**config.mk**
```make
export PLATFORM = asap7
export DESIGN_NAME = asip_control_unit
export DESIGN_NICKNAME = d
export VERILOG_FILES = /design/src/rtl/asip_ctrl_pkg.sv /design/src/rtl/asip_decode.sv /design/src/rtl/asip_control_unit.sv
export SDC_FILE = /design/constraint.sdc
export NUM_CORES = 1
export LEC_CHECK = 0
export BUFFER_PORTS_ARGS = -buffer_cell BUFx2_ASAP7_75t_R
export CAP_MARGIN = 20
export CELL_PAD_IN_SITES_DETAIL_PLACEMENT = 0
export CELL_PAD_IN_SITES_GLOBAL_PLACEMENT = 1
export CORE_UTILIZATION = 29
export CORNER = WC
export DETAILED_ROUTE_END_ITERATION = 7
export PLACE_DENSITY = 0.65
export SLEW_MARGIN = 20
export SYNTH_ARGS = -nofsm -noshare
export SYNTH_HDL_FRONTEND = slang
export SYNTH_SLANG_ARGS = --single-unit
```
**constraint.sdc**
```tcl
# times in ps, capacitances in fF
create_clock -name clk -period 290 [get_ports clk]
set_clock_uncertainty 15 [all_clocks]
set_input_delay 14.5 -clock clk [delete_from_list [all_inputs] [get_ports clk]]
set_output_delay 14.5 -clock clk [all_outputs]
set_load 10 [all_outputs]
```
**src/rtl/asip_ctrl_pkg.sv**
```systemverilog
// Shared encodings and control bundle for the interpolation ASIP decoder.
// Latency: n/a (types and constants only).
// Backpressure: n/a.
package asip_ctrl_pkg;

  // Opcodes
  localparam logic [4:0] OP_ADDR   = 5'b00000;
  localparam logic [4:0] OP_ALUI   = 5'b00010;
  localparam logic [4:0] OP_LDR    = 5'b00011;
  localparam logic [4:0] OP_STR    = 5'b00100;
  localparam logic [4:0] OP_MOVI   = 5'b00101;
  localparam logic [4:0] OP_CMP    = 5'b00110;
  localparam logic [4:0] OP_VR     = 5'b01000;
  localparam logic [4:0] OP_VS     = 5'b01001;
  localparam logic [4:0] OP_VLDR   = 5'b01010;
  localparam logic [4:0] OP_VSTR   = 5'b01011;
  localparam logic [4:0] OP_VBCAST = 5'b10000;
  localparam logic [4:0] OP_VCSUB  = 5'b10001;
  localparam logic [4:0] OP_JMP    = 5'b11000;
  localparam logic [4:0] OP_BEQ    = 5'b11110;
  localparam logic [4:0] OP_BLT    = 5'b11011;
  localparam logic [4:0] OP_BGT    = 5'b11101;

  // ALU operations
  localparam logic [2:0] ALU_ADD   = 3'b000;
  localparam logic [2:0] ALU_SUB   = 3'b001;
  localparam logic [2:0] ALU_MUL   = 3'b010;
  localparam logic [2:0] ALU_AND   = 3'b011;
  localparam logic [2:0] ALU_OR    = 3'b100;
  localparam logic [2:0] ALU_SLL   = 3'b101;
  localparam logic [2:0] ALU_SRL   = 3'b110;
  localparam logic [2:0] ALU_PASSB = 3'b111;

  // Operand A source
  localparam logic [1:0] OPA_RS1  = 2'b00;
  localparam logic [1:0] OPA_VEC  = 2'b01;
  localparam logic [1:0] OPA_ZERO = 2'b10;

  // Operand B source
  localparam logic [1:0] OPB_RS2   = 2'b00;
  localparam logic [1:0] OPB_IMM   = 2'b01;
  localparam logic [1:0] OPB_VEC   = 2'b10;
  localparam logic [1:0] OPB_BCAST = 2'b11;

  // Next-PC select
  localparam logic [1:0] JMP_PC1    = 2'b00;
  localparam logic [1:0] JMP_BRANCH = 2'b01;
  localparam logic [1:0] JMP_JUMP   = 2'b10;

  // Branch condition
  localparam logic [1:0] BR_NONE = 2'b00;
  localparam logic [1:0] BR_Z    = 2'b01;
  localparam logic [1:0] BR_N    = 2'b10;
  localparam logic [1:0] BR_GT   = 2'b11;

  // Decoded control bundle; WriteRegister is not stored, it is derived downstream.
  typedef struct packed {
    logic [1:0] jmpsel;
    logic       memwrite;
    logic       regwrite;
    logic       vcsub;
    logic [2:0] aluop;
    logic [1:0] opb;
    logic       selrs2;
    logic [1:0] branchsel;
    logic [1:0] opa;
    logic       selwd;
    logic       wregvec;
    logic       selrs1;
  } ctrl_t;

  localparam ctrl_t CTRL_NOP = '0;

endpackage

```
**src/rtl/asip_decode.sv**
```systemverilog
// Combinational opcode/function decoder producing the ASIP control bundle.
// Latency: 0 cycles (pure combinational).
// Backpressure: none; holding is done by the register in the top level.
module asip_decode
  import asip_ctrl_pkg::*;
(
  input  logic [4:0] opcode,
  input  logic [2:0] funct,
  output ctrl_t      ctrl
);

  // Start from NOP so every unlisted field and every undefined opcode is zero.
  always_comb begin
    ctrl = CTRL_NOP;
    case (opcode)
      OP_ADDR: begin
        ctrl.aluop    = funct;
        ctrl.regwrite = 1'b1;
      end
      OP_ALUI: begin
        ctrl.aluop    = funct;
        ctrl.opb      = OPB_IMM;
        ctrl.regwrite = 1'b1;
      end
      OP_LDR: begin
        ctrl.aluop    = ALU_ADD;
        ctrl.opb      = OPB_IMM;
        ctrl.selwd    = 1'b1;
        ctrl.regwrite = 1'b1;
      end
      OP_STR: begin
        ctrl.aluop    = ALU_ADD;
        ctrl.opb      = OPB_IMM;
        ctrl.selrs2   = 1'b1;
        ctrl.memwrite = 1'b1;
      end
      OP_MOVI: begin
        ctrl.opa      = OPA_ZERO;
        ctrl.opb      = OPB_IMM;
        ctrl.aluop    = ALU_ADD;
        ctrl.regwrite = 1'b1;
      end
      OP_CMP: begin
        // Flags only, nothing is written back.
        ctrl.aluop = ALU_SUB;
      end
      OP_VR: begin
        ctrl.opa     = OPA_VEC;
        ctrl.opb     = OPB_VEC;
        ctrl.aluop   = funct;
        ctrl.wregvec = 1'b1;
      end
      OP_VS: begin
        ctrl.opa     = OPA_VEC;
        ctrl.opb     = OPB_BCAST;
        ctrl.aluop   = funct;
        ctrl.wregvec = 1'b1;
      end
      OP_VLDR: begin
        ctrl.aluop   = ALU_ADD;
        ctrl.opb     = OPB_IMM;
        ctrl.selwd   = 1'b1;
        ctrl.wregvec = 1'b1;
      end
      OP_VSTR: begin
        ctrl.aluop    = ALU_ADD;
        ctrl.opb      = OPB_IMM;
        ctrl.selrs2   = 1'b1;
        ctrl.memwrite = 1'b1;
      end
      OP_VBCAST: begin
        ctrl.opa     = OPA_ZERO;
        ctrl.opb     = OPB_BCAST;
        ctrl.aluop   = ALU_ADD;
        ctrl.wregvec = 1'b1;
      end
      OP_VCSUB: begin
        ctrl.opa     = OPA_VEC;
        ctrl.opb     = OPB_BCAST;
        ctrl.aluop   = ALU_SUB;
        ctrl.vcsub   = 1'b1;
        ctrl.wregvec = 1'b1;
      end
      OP_JMP: begin
        ctrl.jmpsel = JMP_JUMP;
      end
      OP_BEQ: begin
        ctrl.jmpsel    = JMP_BRANCH;
        ctrl.branchsel = BR_Z;
        ctrl.selrs1    = 1'b1;
        ctrl.opb       = OPB_RS2;
        ctrl.aluop     = ALU_SUB;
      end
      OP_BLT: begin
        ctrl.jmpsel    = JMP_BRANCH;
        ctrl.branchsel = BR_N;
        ctrl.selrs1    = 1'b1;
        ctrl.aluop     = ALU_SUB;
      end
      OP_BGT: begin
        ctrl.jmpsel    = JMP_BRANCH;
        ctrl.branchsel = BR_GT;
        ctrl.selrs1    = 1'b1;
        ctrl.aluop     = ALU_SUB;
      end
      default: ctrl = CTRL_NOP;
    endcase
  end

endmodule

```
**src/rtl/asip_control_unit.sv**
```systemverilog
// Main ASIP decoder acting as the decode-to-execute control register.
// Latency: 1 cycle from OPcode/ALUop to registered controls.
// Backpressure: stall holds the register; flush (higher priority) loads NOP.
module asip_control_unit
  import asip_ctrl_pkg::*;
(
  input  logic       clk,
  input  logic       rst_n,
  input  logic       stall,
  input  logic       flush,
  input  logic [4:0] OPcode,
  input  logic [2:0] ALUop,
  output logic [1:0] JMPSel,
  output logic       WriteRegister,
  output logic       MemWrite,
  output logic       RegWrite,
  output logic       vcsub,
  output logic [2:0] ALUOp,
  output logic [1:0] SelectorOpB,
  output logic       SelectorRs2,
  output logic [1:0] BranchSel,
  output logic [1:0] SelectorOpA,
  output logic       SelWriteData,
  output logic       WriteRegisterVec,
  output logic       SelectorRs1
);

  ctrl_t dec_ctrl;
  ctrl_t ctrl_q;

  asip_decode u_decode (
    .opcode (OPcode),
    .funct  (ALUop),
    .ctrl   (dec_ctrl)
  );

  // Control register: async clear, flush beats stall, otherwise capture decode.
  always_ff @(posedge clk or negedge rst_n) begin
    if (!rst_n) begin
      ctrl_q <= CTRL_NOP;
    end else if (flush) begin
      ctrl_q <= CTRL_NOP;
    end else if (!stall) begin
      ctrl_q <= dec_ctrl;
    end
  end

  assign JMPSel           = ctrl_q.jmpsel;
  assign MemWrite         = ctrl_q.memwrite;
  assign RegWrite         = ctrl_q.regwrite;
  assign vcsub            = ctrl_q.vcsub;
  assign ALUOp            = ctrl_q.aluop;
  assign SelectorOpB      = ctrl_q.opb;
  assign SelectorRs2      = ctrl_q.selrs2;
  assign BranchSel        = ctrl_q.branchsel;
  assign SelectorOpA      = ctrl_q.opa;
  assign SelWriteData     = ctrl_q.selwd;
  assign WriteRegisterVec = ctrl_q.wregvec;
  assign SelectorRs1      = ctrl_q.selrs1;
  // Write-back enable follows the registered per-file enables so it can never disagree with them.
  assign WriteRegister    = ctrl_q.regwrite | ctrl_q.wregvec;

endmodule

```
# Word level (Yosys, flattened, before mapping)
# Index checks and enable logic that the tools add are counted.
# totals
reg_bits	18
in_bits	12
wordCells	54
# classes
eq_ne	16
n_mux	13
bitwise_logic	1
reduce_logical	12
# op_table
cell	count
$mux 18	2
$eq 5x5->1 const B	6
$eq 5x4->1 const B	4
$eq 5x3->1 const B	3
$pmux 2 s3	2
$eq 5x2->1 const B	2
$reduce_or 5->1	2
$reduce_or 3->1	3
$pmux 2 s2	2
$reduce_or 4->1	2
$mux 1	6
$pmux 3 s2	1
$reduce_or 2->1	3
$reduce_or 6->1	1
$logic_not 5->1	1
$ne 2x1->1 const B	1
$or 1x1->1	1

# Logic depth before layout (Yosys ltp)
# Gate-level depths: netlist of run 1.
# logic_depth
depth_word	5
mapped_depth	6
depth_no_buf	4

# Hierarchy
# From an unflattened synthesis of run 1, not the netlist that was laid out.
# hier_totals
hier_cells	159
hier_area_um2	20.441
# by_module_without_submodules
mod	n_inst	cells_per_inst	area_per_inst_um2	seq_area_each_um2
asip_control_unit	1	98	14.099	6.823
asip_decode	1	61	6.342	0.000

# Least setup slack after synthesis of run 1
# No wires, ideal clock.
# synth_path
path_kind	register to register
startpoint	reg, netlist name RegWrite
endpoint	reg ctrl_q (netlist bit RegWrite)
arrival_time_ps	256.5
slack_ps	-15.6
path_stages_with_launch	4
n_path_buf	0
synth_period_minus_slack_ps	305.6
path_cell_list	DFFASRHQNx1 -> INVx1 -> AND2x2 -> OA21x2
# synth_rtl
element	line	rtl
end signal, assigned	asip_control_unit.sv:44	ctrl_q <= dec_ctrl;
end, declared	asip_control_unit.sv:29	ctrl_t ctrl_q;

# Worst setup path after layout of run 1
# layout_path
startpoint	reg ctrl_q (netlist bit WriteRegisterVec)
endpoint	out WriteRegister
# layout_between
elab_chain_cells	1
# layout_rtl
element	line	rtl
$or 1x1->1	asip_control_unit.sv:61	assign WriteRegister = ctrl_q.regwrite | ctrl_q.wregvec;
end, declared	asip_control_unit.sv:14	output logic WriteRegister,
# No other way between the ends.

==> key figures, run 1 <==
Global route
  • Vias in the first global route: 1212
  • Overflow after GRT: 0
  • GRT Util Overall: 5.06%
  • Largest net degree at the start of global routing: 17
  • First-pass GRT wire length: 566 um

STA
  • Unrepaired setup endpoints after global routing: false
  • Final Setup Violations: 0
  • Slew @ Worst Pin: 107 ps
  • Hold slack: 7.39 ps
  • Fmax: 3.58 GHz
  • Hold Vio Cnt, Final: 0
  • Final min period: 279 ps
  • Final period util: 96.3%
  • Slew Limit Fails: 0
  • Slew Limit Headroom: 66.5%
  • Fin Setup TNS: 0 ps

Clock tree
  • H-tree Lvls: 1
  • Clock Path Buffers: 2
  • CTS tree: done
  • Clk root buf: BUFx2
  • CTS sink cnt: 16
  • Worst-Skew Late Latency: 63 ps
  • Num CTS Buffers: 3
  • Setup Buffers After CTS: 0
  • CTS clk-pin slew, worst paths: 42 ps

Floorplan
  • Die Area: 88.6 um2
  • Placement Rows: 27
  • Die Y: 9.41 um
  • Chip Width: 9.41 um
  • IO Count: 31
  • Starting density of the core: 29.8%
  • Core footprint: 53.5 um2

Route
  • Routed vias/inst: 5.54
  • M4 routed wirelength: 26 um
  • Routed vias: 1291
  • M2 wire length: 130 um
  • Antenna Nets Post-Route: 0
  • Drt drc: 0
  • DR iter-0 viols: 28
  • Pre-antenna DRT Iters: 4
  • Drt total wl: 344 um
  • Routed wire length per instance: 1.48 um
  • M3 Routed Length: 166 um

Final layout
  • Multi-input gate area: 7.48 um2
  • Diodes inserted: 0
  • Share of layout cells above drive strength 1: 46.9%
  • FF/Latch Area: 6.07 um2
  • Layout fillers: 300
  • Post-Layout Inst Area: 21.0 um2
  • Final net count: 193
  • Area Overhead vs Synth: 31.8%

Worst setup path
  • Worst setup EP type: primary output
  • Crit path DAT: 250 ps
  • Worst EP required: 261 ps
  • Worst-path fanout max: 2
  • Crit path launch type: flop
  • Crit Path Class: reg2out

Outcome
  • Status: finished clean

Power
  • Cell internal pwr: 0.0000520 W
  • Clk pwr share: 26.6%
  • Power per standard cell area: 4200 nW/um2
  • Sequential share of power: 35.6%
  • Switching Share: 40.8%
  • Logic pwr share: 37.8%
  • Pleak: 236 nW
  • Maximum vdd drop: 1.01 mV
  • Net Switching: 0.0000360 W

Synth
  • Seq/Total Area, Yosys: 38.1%
  • Avg Inst Size Synth: 0.125 um2
  • Synth Register Bits: 16
  • Ys Warns: 1
  • Post-Syn Instances: 127
  • Synthesized area: 15.9 um2
  • Yosys cell types: 31

Placed design
  • GP Congestion: 0.481
  • Port Buf Inserts: 30
  • Placed cell area: 19.9 um2
  • Detail Placement HPWL: 276 um

Hold path
  • Hold Path Class: in2async

Flow run
  • Maxcap violations: 0
sequential cells by signal, summed over array words and instances, names as in the netlist:
signal            count
ALUOp                 3
BranchSel             2
JMPSel                2
RegWrite              1
SelWriteData          1
SelectorOpA           2
SelectorOpB           2
SelectorRs2           1
WriteRegisterVec      1
vcsub                 1
metrics by stage:
stage               total power [W]  util [%]  setup WS (ps)  cells
global route              0.0000915      39.2           1.55    233
CTS                       0.0000880      39.1           2.72    233
finish                    0.0000882      39.2           10.6    233
global placement          0.0000633      37.3           9.20    220
floorplan                 0.0000568         -           1.02    142
detailed placement        0.0000638      37.3           7.92    220
placed cells by master, fill, tap and decap left out, drive strengths merged, types with 4 or more instances in the layout:
cell type / n
AND2: 7
AND3: 10
AND5: 4
AO21: 8
AO32: 5
BUF: 52
DFFASRHQN: 16
INV: 23
NAND2: 5
NOR2: 5
OA21: 6
TIEHI: 16
cells in the mapped netlist:
cell type	count	area, um2
OR4x2	1	0.117
BUFx6f	2	0.292
OR4x1	1	0.102
BUFx3	4	0.350
OAI21x1	2	0.233
OR3x1	3	0.262
AO221x1	1	0.146
OA211x2	1	0.117
BUFx4f	1	0.117
OR2x2	1	0.0875
AND2x2	7	0.612
OA21x2	6	0.612
DFFASRHQNx1	16	6.07
INVx1	23	1.01
TIEHIx1	1	0.0437
NAND2x1	5	0.437
XOR2x2	3	0.481
NOR2x1	5	0.437
AO32x1	5	0.583
AND4x1	2	0.204
OA33x2	1	0.146
AND5x1	4	0.467
AOI211x1	1	0.175
AND3x1	10	0.875
OA31x2	1	0.219
OR2x4	1	0.117
AND4x2	1	0.117
BUFx2	8	0.583
AOI21x1	1	0.117
AO21x1	8	0.700
OR5x1	1	0.117
metal layers:
layer | GRT usage, % | share of wire [%]
M2 | 10.9 | 38
M3 | 9.97 | 48
M4 | 1.30 | 7.6
M5 | 2.48 | 5.8
M6 | 0 | 0
M7 | 0 | 0
critical path, stage by stage (launching register included):
cell	delay, ps
DFFASRHQNx1	111
NAND2x1	34
BUFx6f	40
logic make-up after synthesis:
logic type | count (synthesis) | synth area share (%)
AND/OR/NAND/NOR | 42 | 24.8
AO/OA/AOI/OAI | 27 | 19.1
flip-flops | 16 | 38.1
buffers and inverters | 38 | 14.7
XOR/XNOR | 3 | 3.02
other | 1 | 0.274
worst paths after layout:
kind / startpoint / endpoint / slack [ps] / cells after the start
min in group clk: flush / RegWrite / 8 / 4
max: WriteRegisterVec / WriteRegister / 11 / 2
min reg2reg: BranchSel[1] / BranchSel[1] / 87 / 2
max in group asynchronous: rst_n / JMPSel[0] / 218 / 4
min: rst_n / SelWriteData / 7 / 4
max reg2reg: RegWrite / RegWrite / 64 / 3
final cells by class:
type,instances,share of cell area (%)
Multi-Input combinational cell,72,35.6
Sequential cell,16,28.9
Timing Repair Buffer,49,18.3
Tap cell,54,7.49
Inverter,23,5.41
Tie cell,16,3.33
Clock buffer,3,1.04
timing repair:
item                                    in CTS  in global routing
endpoints found under the setup margin       1                  4
hold buffers                                10                  0
resized for setup                            1                  5
endpoints found under the hold margin       21                  0
power by group through the flow:
| stage | Clock, W | Sequential (W) | Combinational, W |
|---|---|---|---|
| floorplan | 0 | 0.0000324 | 0.0000244 |
| global placement | 0 | 0.0000324 | 0.0000309 |
| detailed placement | 0 | 0.0000324 | 0.0000313 |
| CTS | 0.0000235 | 0.0000315 | 0.0000331 |
| global route | 0.0000250 | 0.0000315 | 0.0000350 |
| finish | 0.0000234 | 0.0000314 | 0.0000333 |
Note: power is estimated with default switching activity, not from simulation.
==> run 2: changes to the inputs <==
- CELL_PAD_IN_SITES_DETAIL_PLACEMENT: 0 -> default
- CELL_PAD_IN_SITES_GLOBAL_PLACEMENT: 1 -> default
- PLACE_DENSITY: 0.65 -> 0.54
- SKIP_CTS_REPAIR_TIMING: default -> 1
==> run 2 against run 1 <==
- first-iteration DRC count increased by 100%
- clock-buffer cell count did not move
- fmax is 0.68% higher
- combinational power is essentially flat
- flip-flop and latch count did not move
- utilization is 0.14 points higher
- highest routed layer unchanged
- global-route usage is 0.36 points lower
- sequential power about the same
- final cell count increased by 0.86%
- critical path depth did not move
==> key figures, run 2 (synthesis gave the netlist of run 1 again) <==
Outcome
  • Status: finished clean

Worst setup path
  • Crit-path cells: INVx1, BUFx2
  • Stages on the worst setup path: 2
  • Crit path launch type: flop
  • Crit-path max cell delay: 104 ps
  • Worst EP required: 261 ps
  • Worst-path fanout max: 2
  • Worst Path Buf+Inv: 2
  • Worst path top cell family by delay: flip-flops
  • Crit path DAT: 248 ps
  • FF-to-FF setup slack: 62 ps
  • Crit Path Class: reg2out
  • Reg2reg path depth: 3
  • RR Endpoint: RegWrite
  • Slowest CP cell: DFFASRHQNx1
  • Reg2reg start: RegWrite
  • Worst setup EP type: primary output

Power
  • Pleak: 237 nW
  • Power per standard cell area: 4170 nW/um2
  • Maximum vdd drop: 0.903 mV

Placed design
  • GP Congestion: 0.478
  • Pre-CTS WS: 5.73 ps
  • Detail Placement HPWL: 268 um
  • Placed cell area: 19.9 um2
  • Port Buf Inserts: 30

Route
  • Antenna Nets Post-Route: 0
  • Routed wire length per instance: 1.41 um
  • M4 routed wirelength: 15 um
  • DR iter-0 viols: 56
  • Pre-antenna DRT Iters: 3
  • M3 Routed Length: 161 um
  • M2 wire length: 137 um
  • Routed vias/inst: 5.39
  • Routed vias: 1267
  • Drt drc: 0
  • Drt total wl: 331 um

STA
  • Hold Vio Cnt, Final: 0
  • Fmax: 3.60 GHz
  • Final Setup Violations: 0
  • Worst Setup Slack, final: 12.5 ps
  • Final min period: 277 ps
  • Final period util: 95.7%
  • Unrepaired setup endpoints after global routing: false
  • Fin Setup TNS: 0 ps
  • Slew Limit Fails: 0
  • Slew Limit Headroom: 66.9%
  • Slew @ Worst Pin: 106 ps
  • Hold slack: 4.91 ps

Floorplan
  • Placement Rows: 27
  • Die Area: 88.6 um2
  • Chip Width: 9.41 um
  • Core footprint: 53.5 um2
  • IO Count: 31
  • Die Y: 9.41 um
  • Starting density of the core: 29.8%

Flow run
  • Maxcap violations: 0

Clock tree
  • H-tree Lvls: 1
  • Clock Path Buffers: 2
  • CTS tree: done
  • Num CTS Buffers: 3
  • Clk root buf: BUFx2
  • CTS clk-pin slew, worst paths: 41 ps
  • CTS sink cnt: 16
  • Worst-Skew Late Latency: 63 ps

Global route
  • GRT Util Overall: 4.69%
  • First-pass GRT wire length: 526 um
  • Busiest grt layer: M2
  • Largest net degree at the start of global routing: 17
  • M4 GRT Util: 1.26%
  • Vias in the first global route: 1199
  • Overflow after GRT: 0
  • M2 usage: 10.1%
  • Routing usage on M3: 9.04%

Hold path
  • Hold Path Class: in2reg
  • Worst min-delay path endpoint: BranchSel[1]
  • Worst hold start: OPcode[4]
  • Hold path depth: 3

Final layout
  • Area Overhead vs Synth: 32.3%
  • Number of flip-flops in the largest register: 3
  • Commonest non-fill, non-tap cell in the layout: BUFx2
  • Commonest cells after routing, fill and taps aside: BUFx2 (49), DFFASRHQNx1 (16), TIEHIx1 (16)
  • Final net count: 195
  • Layout Utilization: 39.4%
  • Share of layout cells above drive strength 1: 47.5%
  • Diodes inserted: 0
  • Post-Layout Inst Area: 21.1 um2
run 2: cell count changes in the layout (fill, tap and decap cells not counted), sizes merged:
cell / delta
BUF: +2
run 2: metrics by stage:
stage / total power, W / instances
after CTS: 0.0000866 / 224
after global routing: 0.0000919 / 235
final: 0.0000878 / 235
after detailed placement: 0.0000636 / 221
after global placement: 0.0000633 / 221
after floorplan: 0.0000568 / 142
run 2: final cells by class:
type                            instances  area (um2)
Inverter                               23        1.14
Sequential cell                        16        6.07
Timing Repair Buffer                   51        3.91
Multi-Input combinational cell         72        7.48
Fill cell                             306        32.5
Tie cell                               16       0.700
Clock buffer                            3       0.219
Tap cell                               54        1.57
run 2: tightest hold or removal path: cells and delay by family:
family                 cells  cell delay [ps]
AO/OA/AOI/OAI              1               27
buffers and inverters      1               32
AND/OR/NAND/NOR            1               37
run 2: per-layer routing:
metal | vias to the layer above | part of all wire [%]
M1 | 517 | -
M2 | 685 | 41
M6 | 0 | 0
M5 | 0 | 5.1
M7 | - | 0
M3 | 45 | 49
M4 | 20 | 4.5
run 2: worst max-delay path by stage:
stage	from	end	slack, ps
floorplan	BranchSel[0]	BranchSel[0]	1
global placement	OPcode[2]	SelectorRs2	11
detailed placement	OPcode[2]	SelectorRs2	6
CTS	WriteRegisterVec	WriteRegister	-5
global route	WriteRegisterVec	WriteRegister	3
finish	SelectorOpB[0]	SelectorOpB[0]	13
run 2: where the power goes:
| group | internal (W) | switching, W |
|---|---|---|
| Clock | 0.00000835 | 0.0000149 |
| Combinational | 0.0000128 | 0.0000201 |
| Sequential | 0.0000308 | 0.000000670 |
==> run 3: changes to the inputs <==
- BUFFER_PORTS_ARGS: -buffer_cell BUFx2_ASAP7_75t_R -> -buffer_cell BUFx3_ASAP7_75t_R
==> run 3 against run 2 <==
- worst hold slack got worse by 1.5 ps
- clock power rose by 44%
- clock-buffer cell count rose by 1
- sequential share of layout area fell by 0.66 points
- non-clock buffer count did not move
- sequential power barely moved
- flip-flop and latch count did not move
- critical path depth did not move
- setup slack got worse by 1.2 ps
- combinational power rose by 2%
- largest power group unchanged
- highest routed layer unchanged
==> key figures, run 3 (synthesis gave the netlist of run 1 again) <==
Global route
  • Overflow after GRT: 0
  • Largest net degree at the start of global routing: 17
  • Vias in the first global route: 1194
  • First-pass GRT wire length: 515 um
  • GRT Util Overall: 4.61%

STA
  • Slew Limit Fails: 0
  • Unrepaired setup endpoints after global routing: true
  • Final Setup Violations: 0
  • Fmax: 3.59 GHz
  • Final period util: 96.1%
  • Worst Setup Slack, final: 11.4 ps
  • Final min period: 279 ps
  • Hold Vio Cnt, Final: 0
  • Slew Limit Headroom: 66.0%
  • Slew @ Worst Pin: 109 ps

Clock tree
  • Clock Path Buffers: 2
  • CTS sink cnt: 16
  • H-tree Lvls: 1
  • CTS clk-pin slew, worst paths: 45 ps
  • Clk root buf: BUFx2
  • Num CTS Buffers: 3
  • CTS tree: done
  • Worst-Skew Late Latency: 64 ps

Power
  • Pleak: 259 nW
  • Maximum vdd drop: 1.51 mV
  • Final Power: 0.0000989 W
  • Power per standard cell area: 4580 nW/um2

Worst setup path
  • Crit path DAT: 249 ps
  • Crit path launch type: flop
  • Worst setup EP type: primary output
  • Worst-path fanout max: 2
  • Crit Path Class: reg2out
  • Worst EP required: 261 ps
  • FF-to-FF setup slack: 63 ps
  • CP Launch Point: RegWrite
  • Reg2reg start: RegWrite

Floorplan
  • Placement Rows: 27
  • Die Y: 9.41 um
  • IO Count: 31
  • Core footprint: 53.5 um2
  • Chip Width: 9.41 um
  • Die Area: 88.6 um2
  • Starting density of the core: 29.8%

Route
  • M3 Routed Length: 153 um
  • M4 routed wirelength: 18 um
  • Pre-antenna DRT Iters: 2
  • Routed wire length per instance: 1.38 um
  • Routed vias: 1270
  • DR iter-0 viols: 31
  • Routed vias/inst: 5.38
  • M2 wire length: 132 um
  • Antenna Nets Post-Route: 0
  • Drt drc: 0
  • Drt total wl: 325 um

Final layout
  • Commonest cells after routing, fill and taps aside: BUFx3 (30), BUFx2 (23), DFFASRHQNx1 (16), TIEHIx1 (16), INVx1 (14)
  • Commonest non-fill, non-tap cell in the layout: BUFx3
  • Post-Layout Inst Area: 21.6 um2
  • Diodes inserted: 0
  • Final net count: 195
  • Layout Utilization: 40.3%
  • Area Overhead vs Synth: 35.4%
  • Share of layout cells above drive strength 1: 47.8%
  • Number of flip-flops in the largest register: 3

Placed design
  • Detail Placement HPWL: 264 um
  • Placed cell area: 20.2 um2
  • Port Buf Inserts: 30
  • Pre-CTS WS: 13.9 ps
  • GP Congestion: 0.483

Flow run
  • Maxcap violations: 0

Hold path
  • Hold Path Class: in2async

Outcome
  • Status: finished clean
## run 3: cell types whose count changed in the layout (fill, tap and decap cells not counted), sizes merged
cell  before  now
BUF       54   55
## run 3: area by class of cell
type,count,area [um2]
timing repair buffer,51,4.23
inverter,23,1.14
clock buffer,4,0.394
fill,296,32.0
tap,54,1.57
sequential,16,6.07
multi-input combinational,72,7.48
tie,16,0.700
## run 3: metal layers
layer	GRT usage, %	share of wire [%]	vias to the layer above
M7	0	0	-
M6	0	0	0
M5	2.78	6.5	0
M4	1.26	5.5	21
M3	8.68	47	56
M2	9.90	41	675
M1	-	-	518
## run 3: power breakdown
group | leakage [nW] | switching, W | internal [W]
Combinational | 223 | 0.0000200 | 0.0000138
Clock | 6.13 | 0.0000160 | 0.0000173
Sequential | 29.6 | 0.000000672 | 0.0000307
Total | 259 | 0.0000367 | 0.0000619
## run 3: through the flow
| stage | setup TNS [ps] | cells | hold slack (ps) |
|---|---|---|---|
| global placement | 0 | 219 | 7.55 |
| floorplan | 0 | 142 | -28.7 |
| finish | 0 | 236 | 3.36 |
| CTS | 0 | 223 | -73.6 |
| detailed placement | 0 | 219 | 8.66 |
| global route | -0.630 | 236 | 2.54 |
## run 3: path summary, 6_finish.rpt
kind | end | depth (start not counted)
max in group asynchronous | SelectorOpB[0] | 4
min in group clk | BranchSel[1] | 3
max reg2reg | RegWrite | 3
min reg2reg | JMPSel[1] | 2
min | SelectorOpA[0] | 4
max | WriteRegister | 2
## run 3: critical path, stage by stage (launching register included)
cell,delay (ps)
DFFASRHQNx1,110
NAND2x1,34
BUFx6f,40
